[src/rtl/timer_pkg.sv]
// Shared types and constants for the shared-timer programming arbiter.
package timer_pkg;

  typedef enum logic [2:0] {
    IDLE = 3'd0,
    CFG  = 3'd1,
    MSB  = 3'd2,
    LSB  = 3'd3,
    DONE = 3'd4
  } state_e;

  localparam int unsigned CFG_RUN_BIT   = 7;
  localparam int unsigned CFG_MODE_BIT  = 6;
  localparam int unsigned CFG_PRESC_MSB = 5;
  localparam int unsigned CFG_PRESC_LSB = 0;

  localparam int unsigned CFG_W    = 8;
  localparam int unsigned RELOAD_W = 16;

endpackage

[src/rtl/timer_access_arbiter_rr_arbiter.sv]
// Round-robin request picker: first requester searching upward from last+1.
module rr_arbiter #(
  parameter int unsigned NUM_CORES = 4,
  parameter int unsigned IDX_W     = $clog2(NUM_CORES)
) (
  input  logic [NUM_CORES-1:0] req,
  input  logic [IDX_W-1:0]     last,
  output logic [IDX_W-1:0]     gnt_idx,
  output logic                 gnt_valid
);

  logic [IDX_W-1:0] cand;

  // Walk the candidates in priority order, keep the first one that requests.
  always_comb begin
    gnt_idx   = '0;
    gnt_valid = 1'b0;
    cand      = '0;
    for (int unsigned i = 1; i <= NUM_CORES; i++) begin
      cand = IDX_W'((32'(last) + i) % NUM_CORES);
      if (!gnt_valid && req[cand]) begin
        gnt_idx   = cand;
        gnt_valid = 1'b1;
      end
    end
  end

endmodule

[src/rtl/timer_access_arbiter.sv]
// Shares one timer among several cores: arbitrates program requests, runs the
// byte-wide write sequence and routes overflow edges to the current owner.
module timer_access_arbiter
  import timer_pkg::*;
#(
  parameter int unsigned NUM_CORES = 4,
  parameter int unsigned IDX_W     = $clog2(NUM_CORES)
) (
  input  logic                          CLK,
  input  logic                          CPU_Reset,
  input  logic [NUM_CORES-1:0]          REQ,
  input  logic [CFG_W*NUM_CORES-1:0]    REQ_CONFIG,
  input  logic [RELOAD_W*NUM_CORES-1:0] REQ_RELOAD,
  output logic [NUM_CORES-1:0]          ACK,
  output logic                          BUSY,
  output logic [IDX_W-1:0]              OWNER,
  output logic                          OWNER_VALID,
  output logic [NUM_CORES-1:0]          OV_FLAG,
  input  logic [NUM_CORES-1:0]          OV_CLR,
  output logic                          TIMER_EN,
  output logic                          TIMER_SET_REGISTER,
  output logic                          TIMER_WR_MSB,
  output logic                          TIMER_WR_LSB,
  output logic [7:0]                    TIMER_DATA,
  input  logic                          TIMER_OV
);

  state_e                state_q, state_d;
  logic [IDX_W-1:0]      last_q, last_d;
  logic [IDX_W-1:0]      grant_q, grant_d;
  logic [CFG_W-1:0]      cfg_q, cfg_d;
  logic [RELOAD_W-1:0]   reload_q, reload_d;
  logic [IDX_W-1:0]      owner_q, owner_d;
  logic                  owner_valid_q, owner_valid_d;
  logic [NUM_CORES-1:0]  ov_flag_q, ov_flag_d;
  logic                  ov_prev_q, ov_prev_d;
  logic [NUM_CORES-1:0]  ack_q, ack_d;
  logic                  en_q, en_d;
  logic                  set_q, set_d;
  logic                  msb_q, msb_d;
  logic                  lsb_q, lsb_d;
  logic [7:0]            data_q, data_d;

  logic [IDX_W-1:0]      gnt_idx;
  logic                  gnt_valid;
  logic                  ov_edge;
  logic [NUM_CORES-1:0]  ov_set;
  logic [NUM_CORES-1:0]  ov_clr;

  rr_arbiter #(
    .NUM_CORES (NUM_CORES),
    .IDX_W     (IDX_W)
  ) u_rr_arbiter (
    .req       (REQ),
    .last      (last_q),
    .gnt_idx   (gnt_idx),
    .gnt_valid (gnt_valid)
  );

  // Next state, payload latches and next-cycle output values; flag set beats clear.
  always_comb begin
    state_d       = state_q;
    last_d        = last_q;
    grant_d       = grant_q;
    cfg_d         = cfg_q;
    reload_d      = reload_q;
    owner_d       = owner_q;
    owner_valid_d = owner_valid_q;
    ov_prev_d     = TIMER_OV;
    ack_d         = '0;
    en_d          = 1'b0;
    set_d         = 1'b0;
    msb_d         = 1'b0;
    lsb_d         = 1'b0;
    data_d        = '0;
    ov_set        = '0;
    ov_clr        = OV_CLR;

    unique case (state_q)
      IDLE: begin
        if (gnt_valid) begin
          state_d  = CFG;
          grant_d  = gnt_idx;
          last_d   = gnt_idx;
          cfg_d    = REQ_CONFIG[CFG_W*32'(gnt_idx) +: CFG_W];
          reload_d = REQ_RELOAD[RELOAD_W*32'(gnt_idx) +: RELOAD_W];
          en_d     = 1'b1;
          set_d    = 1'b1;
          data_d   = REQ_CONFIG[CFG_W*32'(gnt_idx) +: CFG_W];
        end
      end
      CFG: begin
        state_d = MSB;
        en_d    = 1'b1;
        msb_d   = 1'b1;
        data_d  = reload_q[15:8];
      end
      MSB: begin
        state_d = LSB;
        en_d    = 1'b1;
        lsb_d   = 1'b1;
        data_d  = reload_q[7:0];
      end
      LSB: begin
        state_d        = DONE;
        ack_d[grant_q] = 1'b1;
        owner_d        = grant_q;
        owner_valid_d  = 1'b1;
      end
      DONE: begin
        state_d         = IDLE;
        ov_clr[grant_q] = 1'b1;
      end
      default: state_d = IDLE;
    endcase

    ov_edge = TIMER_OV & ~ov_prev_q;
    if (ov_edge && owner_valid_q && !(state_q inside {CFG, MSB, LSB})) begin
      ov_set[owner_q] = 1'b1;
    end
    ov_flag_d = (ov_flag_q & ~ov_clr) | ov_set;
  end

  // State and output registers with synchronous reset.
  always_ff @(posedge CLK) begin
    if (CPU_Reset) begin
      state_q       <= IDLE;
      last_q        <= IDX_W'(NUM_CORES - 1);
      grant_q       <= '0;
      cfg_q         <= '0;
      reload_q      <= '0;
      owner_q       <= '0;
      owner_valid_q <= 1'b0;
      ov_flag_q     <= '0;
      ov_prev_q     <= 1'b0;
      ack_q         <= '0;
      en_q          <= 1'b0;
      set_q         <= 1'b0;
      msb_q         <= 1'b0;
      lsb_q         <= 1'b0;
      data_q        <= '0;
    end else begin
      state_q       <= state_d;
      last_q        <= last_d;
      grant_q       <= grant_d;
      cfg_q         <= cfg_d;
      reload_q      <= reload_d;
      owner_q       <= owner_d;
      owner_valid_q <= owner_valid_d;
      ov_flag_q     <= ov_flag_d;
      ov_prev_q     <= ov_prev_d;
      ack_q         <= ack_d;
      en_q          <= en_d;
      set_q         <= set_d;
      msb_q         <= msb_d;
      lsb_q         <= lsb_d;
      data_q        <= data_d;
    end
  end

  assign BUSY               = (state_q != IDLE);
  assign ACK                = ack_q;
  assign OWNER              = owner_q;
  assign OWNER_VALID        = owner_valid_q;
  assign OV_FLAG            = ov_flag_q;
  assign TIMER_EN           = en_q;
  assign TIMER_SET_REGISTER = set_q;
  assign TIMER_WR_MSB       = msb_q;
  assign TIMER_WR_LSB       = lsb_q;
  assign TIMER_DATA         = data_q;

endmodule
[config.mk]
export PLATFORM = asap7
export DESIGN_NAME = timer_access_arbiter
export DESIGN_NICKNAME = d
export VERILOG_FILES = /design/src/rtl/timer_pkg.sv /design/src/rtl/timer_access_arbiter_rr_arbiter.sv /design/src/rtl/timer_access_arbiter.sv
export SDC_FILE = /design/constraint.sdc
export NUM_CORES = 1
export LEC_CHECK = 0
export ABC_AREA = 1
export BUFFER_PORTS_ARGS = -buffer_cell BUFx4_ASAP7_75t_R
export CAP_MARGIN = 40
export CORE_MARGIN = 1.2
export CORE_UTILIZATION = 48
export CORNER = WC
export CTS_BUF_LIST = BUFx8_ASAP7_75t_R
export CTS_CLUSTER_DIAMETER = 15
export DETAILED_ROUTE_END_ITERATION = 10
export PLACE_DENSITY = 0.8
export SYNTH_ARGS = -nofsm -noshare
export SYNTH_HDL_FRONTEND = slang
export SYNTH_SLANG_ARGS = --single-unit
[constraint.sdc]
# times in ps, capacitances in fF
create_clock -name CLK -period 495 [get_ports CLK]
set_input_delay 24.75 -clock CLK [delete_from_list [all_inputs] [get_ports CLK]]
set_output_delay 24.75 -clock CLK [all_outputs]
set_load 1 [all_outputs]
==> results of run 1 <==
## cell usage after synthesis (3+ instances only)
master / n / area share, %
NAND2x1: 18 / 3.1
OAI21x1: 32 / 7.4
OA21x2: 17 / 3.4
BUFx6f: 4 / 1.2
BUFx12f: 3 / 1.6
OR3x1: 26 / 4.5
AND2x2: 6 / 1.0
OR2x2: 17 / 3.0
NOR2x1: 70 / 12
INVx1: 73 / 6.3
AOI21x1: 59 / 14
AO21x1: 17 / 3.0
BUFx2: 12 / 1.7
AND3x1: 13 / 2.3
DFFHQNx1: 47 / 27
AO32x1: 7 / 1.6
NAND2x2: 7 / 2.0
## where the power goes
part / switching (W) / total, W / internal, W / leakage [nW]
combinational: 0.000316 / 0.000595 / 0.000278 / 777
sequential: 0.0000148 / 0.000146 / 0.000131 / 129
clock: 0.0000327 / 0.0000624 / 0.0000297 / 20.9
total: 0.000364 / 0.000803 / 0.000438 / 926
## timing repair
action | 4_1_cts | 5_1_grt
setup endpoints to repair | 24 | 26
gates cloned | 3 | 2
hold endpoints to repair | 9 | 1
setup buffers | 9 | 3
gates resized for setup | 21 | 14
pin swaps | 3 | 6
hold buffers | 9 | 1
## cells by family (layout without fill, tap and decap cells)
| group | Yosys count | after routing | share of synthesized area, % |
|---|---|---|---|
| flip-flops | 47 | 47 | 27.24 |
| AND/OR/NAND/NOR | 165 | 165 | 30.43 |
| AO/OA/AOI/OAI | 133 | 133 | 29.35 |
| XOR/XNOR | 2 | 2 | 0.6665 |
| buffers and inverters | 100 | 274 | 12.32 |
## worst max-delay path, delay by kind of cell (launching register included)
kind            cells  cell delay (ps)
simple gates        6              171
buf+inv             4              151
flops               1               95
compound gates      3               70
## layer usage
layer  vias to the layer above  routed length [um]  track usage (%)
M3                         257                 593            18.05
M2                        2197                 465            20.40
M6                           0                   0                0
M5                           0                  73            3.515
M4                          68                  96            2.308
M1                        1776                   -                -
M7                           -                   0                0
## worst paths after layout
kind / startpoint / depth (start not counted) / slack [ps] / endpoint
worst max register to register: last_q[0] / 13 / -23 / TIMER_DATA[0]
worst max-delay path: last_q[0] / 13 / -23 / TIMER_DATA[0]
worst min-delay path: REQ_RELOAD[62] / 3 / 2 / reload_q[14]
worst min register to register: OV_FLAG[1] / 2 / 99 / OV_FLAG[1]
## stage by stage
step           worst slack (ps)  instances  hold slack, ps  instance area [um2]
6_report                 -23.21        695           2.068                71.17
5_1_grt                  -41.85        695           2.664                71.17
4_1_cts                  -18.87        689          0.8466                70.03
3_5_place_dp             -23.56        660           74.84                66.11
3_3_place_gp             -9.571        660           74.44                66.11
2_1_floorplan            -2.603        447           32.67                50.32
## state kept, by name (all words and copies together) (netlist names)
register and cells:
ACK 4, OV_FLAG 4, OWNER 2, OWNER_VALID 1, TIMER_DATA 8, TIMER_EN 1, TIMER_SET_REGISTER 1, TIMER_WR_LSB 1
TIMER_WR_MSB 1, grant_q 2, last_q 2, ov_prev_q 1, reload_q 16, state_q 3
## final cells by class
class                      instances  share of cell area, %
multi-input combinational        300                  43.72
timing repair buffer             190                  27.27
sequential                        47                  19.26
inverter                          76                  4.815
tap                               74                  3.032
clock buffer                       5                  1.229
clock inverter                     3                 0.6761
==> impl_metrics.csv, run 1 <==
group,metric,value,unit
timing,period_minus_slack,518.2,ps
setup_path,crit_chain,"BUFx3, AND2x4, OAI21x1, NAND2x2, INVx2, BUFx6f, NAND2x2, NAND2x1, AOI21x1, BUFx6f, NOR2x1, OR3x1, AOI21x1",
final_layout,final_core_util,70.17,%
synthesis,syn_inst,447,
place,dp_hpwl,970.1,um
final_layout,num-fill-cells,585,
setup_path,crit_fanout,16,
die,die_w,12.64,um
clock_tree,clock_latency,71,ps
power_and_ir_drop,p_leak,926.4,nW
die,ios,131,
synthesis,synth_nets,554,
final_layout,nNetsFinal,727,
status,violations,"setup timing",
synthesis,synth-warning-count,1,
clock_tree,clock_sinks,47,
routing,drt_first_pass_iters,4,
routing,drtIter0Drc,37,
die,start_util,49.61,%
power_and_ir_drop,powerDensity,11280,nW/um2
setup_path,critical_path.startpoint_type,"flip-flop",
routing,route.detailed.drc,0,
timing,drv_slew,0,
final_layout,seq_area,13.71,um2
place,portBuffers,130,
global_routing,grt-ovfl-total,0,
final_layout,area_growth,41.44,%
final_layout,layout_common_cells,"130 x BUFx4, 73 x INVx1, 65 x NOR2x1",
setup_path,required,542,ps
clock_tree,h-tree-depth,2,
synthesis,avgSynthCellArea,0.1126,um2
place,place_congestion,0.5533,
timing,rsz0062_at_grt,"yes",
synthesis,synthArstFlopShare,0,%
die,core-area,101.4,um2
synthesis,ys_ff_latch,47,
timing,slew_headroom,34.03,%
hold_path,hp-class,"primary input to flip-flop",
clock_tree,cts_tree,"built",
routing,via_per_inst,6.184,
timing,clock.fmax,1930,MHz
final_layout,layout_commonest_cell,"BUFx4",
clock_tree,path_clk_slew,27,ps
setup_path,worstSetupPathType,"flip-flop to flip-flop",
final_layout,multi_input_area,31.11,um2
die,dieArea,159.7,um2
global_routing,grt_use_total,9.107,%
routing,antenna_left,0,
timing,worst_slew_pin_slew,211.1,ps
clock_tree,root_buffer,"BUFx8",
synthesis,mappedNetlistArea,50.32,um2
timing,fin_skew,5.133,ps
synthesis,synth_ff_type,"DFFHQNx1",
final_layout,drive_above_1_share,42.67,%
setup_path,end_kind,"flip-flop",
die,rows,37,
setup_path,critPathMaxStageDelay,95,ps
global_routing,grt_max_degree,35,
global_routing,grt_pass1_wl,1961,um
run,maxCapViolCount,0,
routing,wl_per_cell,1.768,um
routing,routed_wl,1229,um
setup_path,arrival,565,ps
clock_tree,cts_max_path_buffers,2,
die,die_h,12.64,um
synthesis,ys_seq_area_share,27.24,%
final_layout,insertedDiodeCount,0,
status,status,"finished with violations",
timing,finalCritPeriodShare,104.7,%
timing,final-hold-violation-count,0,
power_and_ir_drop,ir_drop,5712,uV
timing,timing.setup.tns,-421.1,ps
synthesis,ys_types,30,
power_and_ir_drop,total_power,0.0008027,W
routing,num_vias,4298,
timing,setup_ws,-23.21,ps
timing,setup_violations,24,
global_routing,grt_pass1_vias,4342,
clock_tree,cts_buffers,5,
setup_path,crit_slowest_cell,"DFFHQNx1",
Note: power is estimated with default switching activity, not from simulation.
==> run 2, diff against run 1 <==
Settings changed: CORE_UTILIZATION 48 to 54, PLACE_DENSITY 0.8 to 0.85.
Clock period 495 ps to 530 ps, I/O delays scaled along.
==> impl_metrics.csv, run 2 (same netlist as run 1, synthesis figures left out) <==
group,metric,value,unit
status,status,"finished with violations",
status,violations,"hold timing",
clock_tree,cts_max_path_buffers,2,
power_and_ir_drop,powerDensity,9862,nW/um2
final_layout,regMostFlops,"reload_q",
global_routing,grt_pass1_wl,1929,um
timing,drv_slew,0,
routing,via_per_inst,6.293,
setup_path,end_kind,"flip-flop",
setup_path,reg2reg_slack,23,ps
setup_path,critPathBufInv,3,
setup_path,critPathMaxStageDelay,82,ps
die,die_h,12.05,um
timing,worst_slew_pin_slew,151.6,ps
place,portBuffers,130,
hold_path,worstHoldPathCells,3,
timing,setup_ws,23.15,ps
timing,rsz0062_at_grt,"no",
routing,antenna_left,0,
die,start_util,55.71,%
setup_path,critical_path.startpoint_type,"flip-flop",
final_layout,layout_common_cells,"130 x BUFx4, 73 x INVx1, 70 x NOR2x1",
die,ios,131,
global_routing,gr-max-usage-layer,"M2",
hold_path,hp-class,"primary input to flip-flop",
setup_path,r2r.worst_path.cells,12,
routing,drtIter0Drc,56,
final_layout,nNetsFinal,691,
setup_path,r2r_end,"TIMER_DATA[7]",
place,place_congestion,0.5490,
die,rows,35,
clock_tree,path_clk_slew,30,ps
timing,final-hold-violation-count,1,
global_routing,grt-ovfl-total,0,
setup_path,worstSetupPathType,"flip-flop to flip-flop",
global_routing,grt_max_degree,26,
routing,drt_first_pass_iters,3,
clock_tree,clock_latency,71,ps
timing,fin_skew,3.740,ps
place,pre_cts_ws,7.470,ps
final_layout,num-fill-cells,502,
die,core-area,90.32,um2
power_and_ir_drop,ir_drop,4630,uV
global_routing,grtUsagem3,19.29,%
timing,slew_headroom,52.63,%
setup_path,arrival,554,ps
clock_tree,clock_sinks,47,
power_and_ir_drop,p_leak,847.9,nW
timing,whs,-1.194,ps
die,dieArea,145.3,um2
final_layout,area_growth,32.71,%
routing,routed_wl,1130,um
hold_path,min-delay-start,"REQ_RELOAD[52]",
global_routing,grt_pass1_vias,4245,
timing,clock.fmax,1973,MHz
final_layout,insertedDiodeCount,0,
clock_tree,cts_tree,"built",
global_routing,grt_use_total,9.796,%
run,maxCapViolCount,0,
setup_path,required,577,ps
hold_path,worst_hold_path.endpoint,"reload_q[4]",
timing,finalCritPeriodShare,95.63,%
clock_tree,cts_buffers,5,
setup_path,path_depth,12,
setup_path,crit_chain,"BUFx6f, BUFx3, XNOR2x1, NAND2x2, NAND2x1, NOR2x1, NAND2x1, AOI21x1, BUFx10, NOR2x1, OR3x1, AOI21x1",
setup_path,reg2reg_from,"last_q[0]",
global_routing,global_route.usage.m4,2.001,%
setup_path,crit_fanout,20,
final_layout,drive_above_1_share,37.61,%
timing,setup_violations,0,
timing,timing.setup.tns,0,ps
routing,num_vias,4122,
final_layout,largest_reg_flops,16,
clock_tree,root_buffer,"BUFx8",
setup_path,crit_family,"simple AND/OR/NAND/NOR gates",
final_layout,layout_commonest_cell,"BUFx4",
clock_tree,cts_setup_buffers,0,
routing,wl_per_cell,1.725,um
routing,route.detailed.drc,0,
clock_tree,h-tree-depth,2,
die,die_w,12.05,um
place,dp_hpwl,943.7,um
global_routing,use_m2,22.59,%
setup_path,crit_slowest_cell,"DFFHQNx1",
timing,period_minus_slack,506.8,ps
run 2: layout make-up:
cell class                 instances  area, um2  area share, %
clock inverter                     3     0.5540         0.8297
clock buffer                       5     0.8748          1.310
inverter                          76      3.441          5.153
multi-input combinational        300      30.56          45.76
tap                               70      2.041          3.057
timing repair buffer             154      15.60          23.36
sequential                        47      13.71          20.52
run 2: repair_timing:
action | in CTS | in global routing
setup endpoints to repair | 0 | 22
hold buffers | 9 | 0
hold endpoints to repair | 9 | 0
resized for setup | 0 | 10
run 2: power by group:
| group | switching, W | internal [W] | total [W] |
|---|---|---|---|
| Clock | 0.0000318 | 0.0000287 | 0.0000605 |
| Combinational | 0.000268 | 0.000195 | 0.000464 |
| Sequential | 0.0000121 | 0.000122 | 0.000134 |
| Total | 0.000312 | 0.000346 | 0.000659 |
run 2: per-stage QoR:
| stage | hold WS (ps) | cell area, um2 | utilization (%) | instances | power, W |
|---|---|---|---|---|---|
| floorplan | 34.42 | 50.32 | - | 447 | 0.0005437 |
| global placement | 76.21 | 64.36 | 71.25 | 638 | 0.0005858 |
| detailed placement | 76.22 | 64.36 | 71.25 | 638 | 0.0005928 |
| CTS | 0.04752 | 66.44 | 73.56 | 655 | 0.0006518 |
| global route | 0.5992 | 66.78 | 73.93 | 655 | 0.0006894 |
| finish | -1.194 | 66.78 | 73.93 | 655 | 0.0006586 |
run 2: worst max-delay path by stage:
stage               from             to  slack [ps]
2_1_floorplan  last_q[0]   reload_q[11]          32
3_3_place_gp   last_q[0]  TIMER_DATA[2]          23
3_5_place_dp   last_q[0]  TIMER_DATA[6]           7
4_1_cts        last_q[0]  TIMER_DATA[6]           7
5_1_grt        last_q[0]  TIMER_DATA[4]           2
6_report       last_q[0]  TIMER_DATA[7]          23
run 2: worst register-to-register path: stages (launching register included):
cell and delay (ps):
DFFHQNx1 82, BUFx6f 47, BUFx3 45, XNOR2x1 44, NAND2x2 31, NAND2x1 24, NOR2x1 21, NAND2x1 16
AOI21x1 26, BUFx10 51, NOR2x1 29, OR3x1 49, AOI21x1 19
run 2: metal layers:
metal | wire [um] | part of all wire [%]
M6 | 0 | 0
M4 | 96 | 8.5
M5 | 62 | 5.5
M7 | 0 | 0
M2 | 443 | 39
M3 | 528 | 47
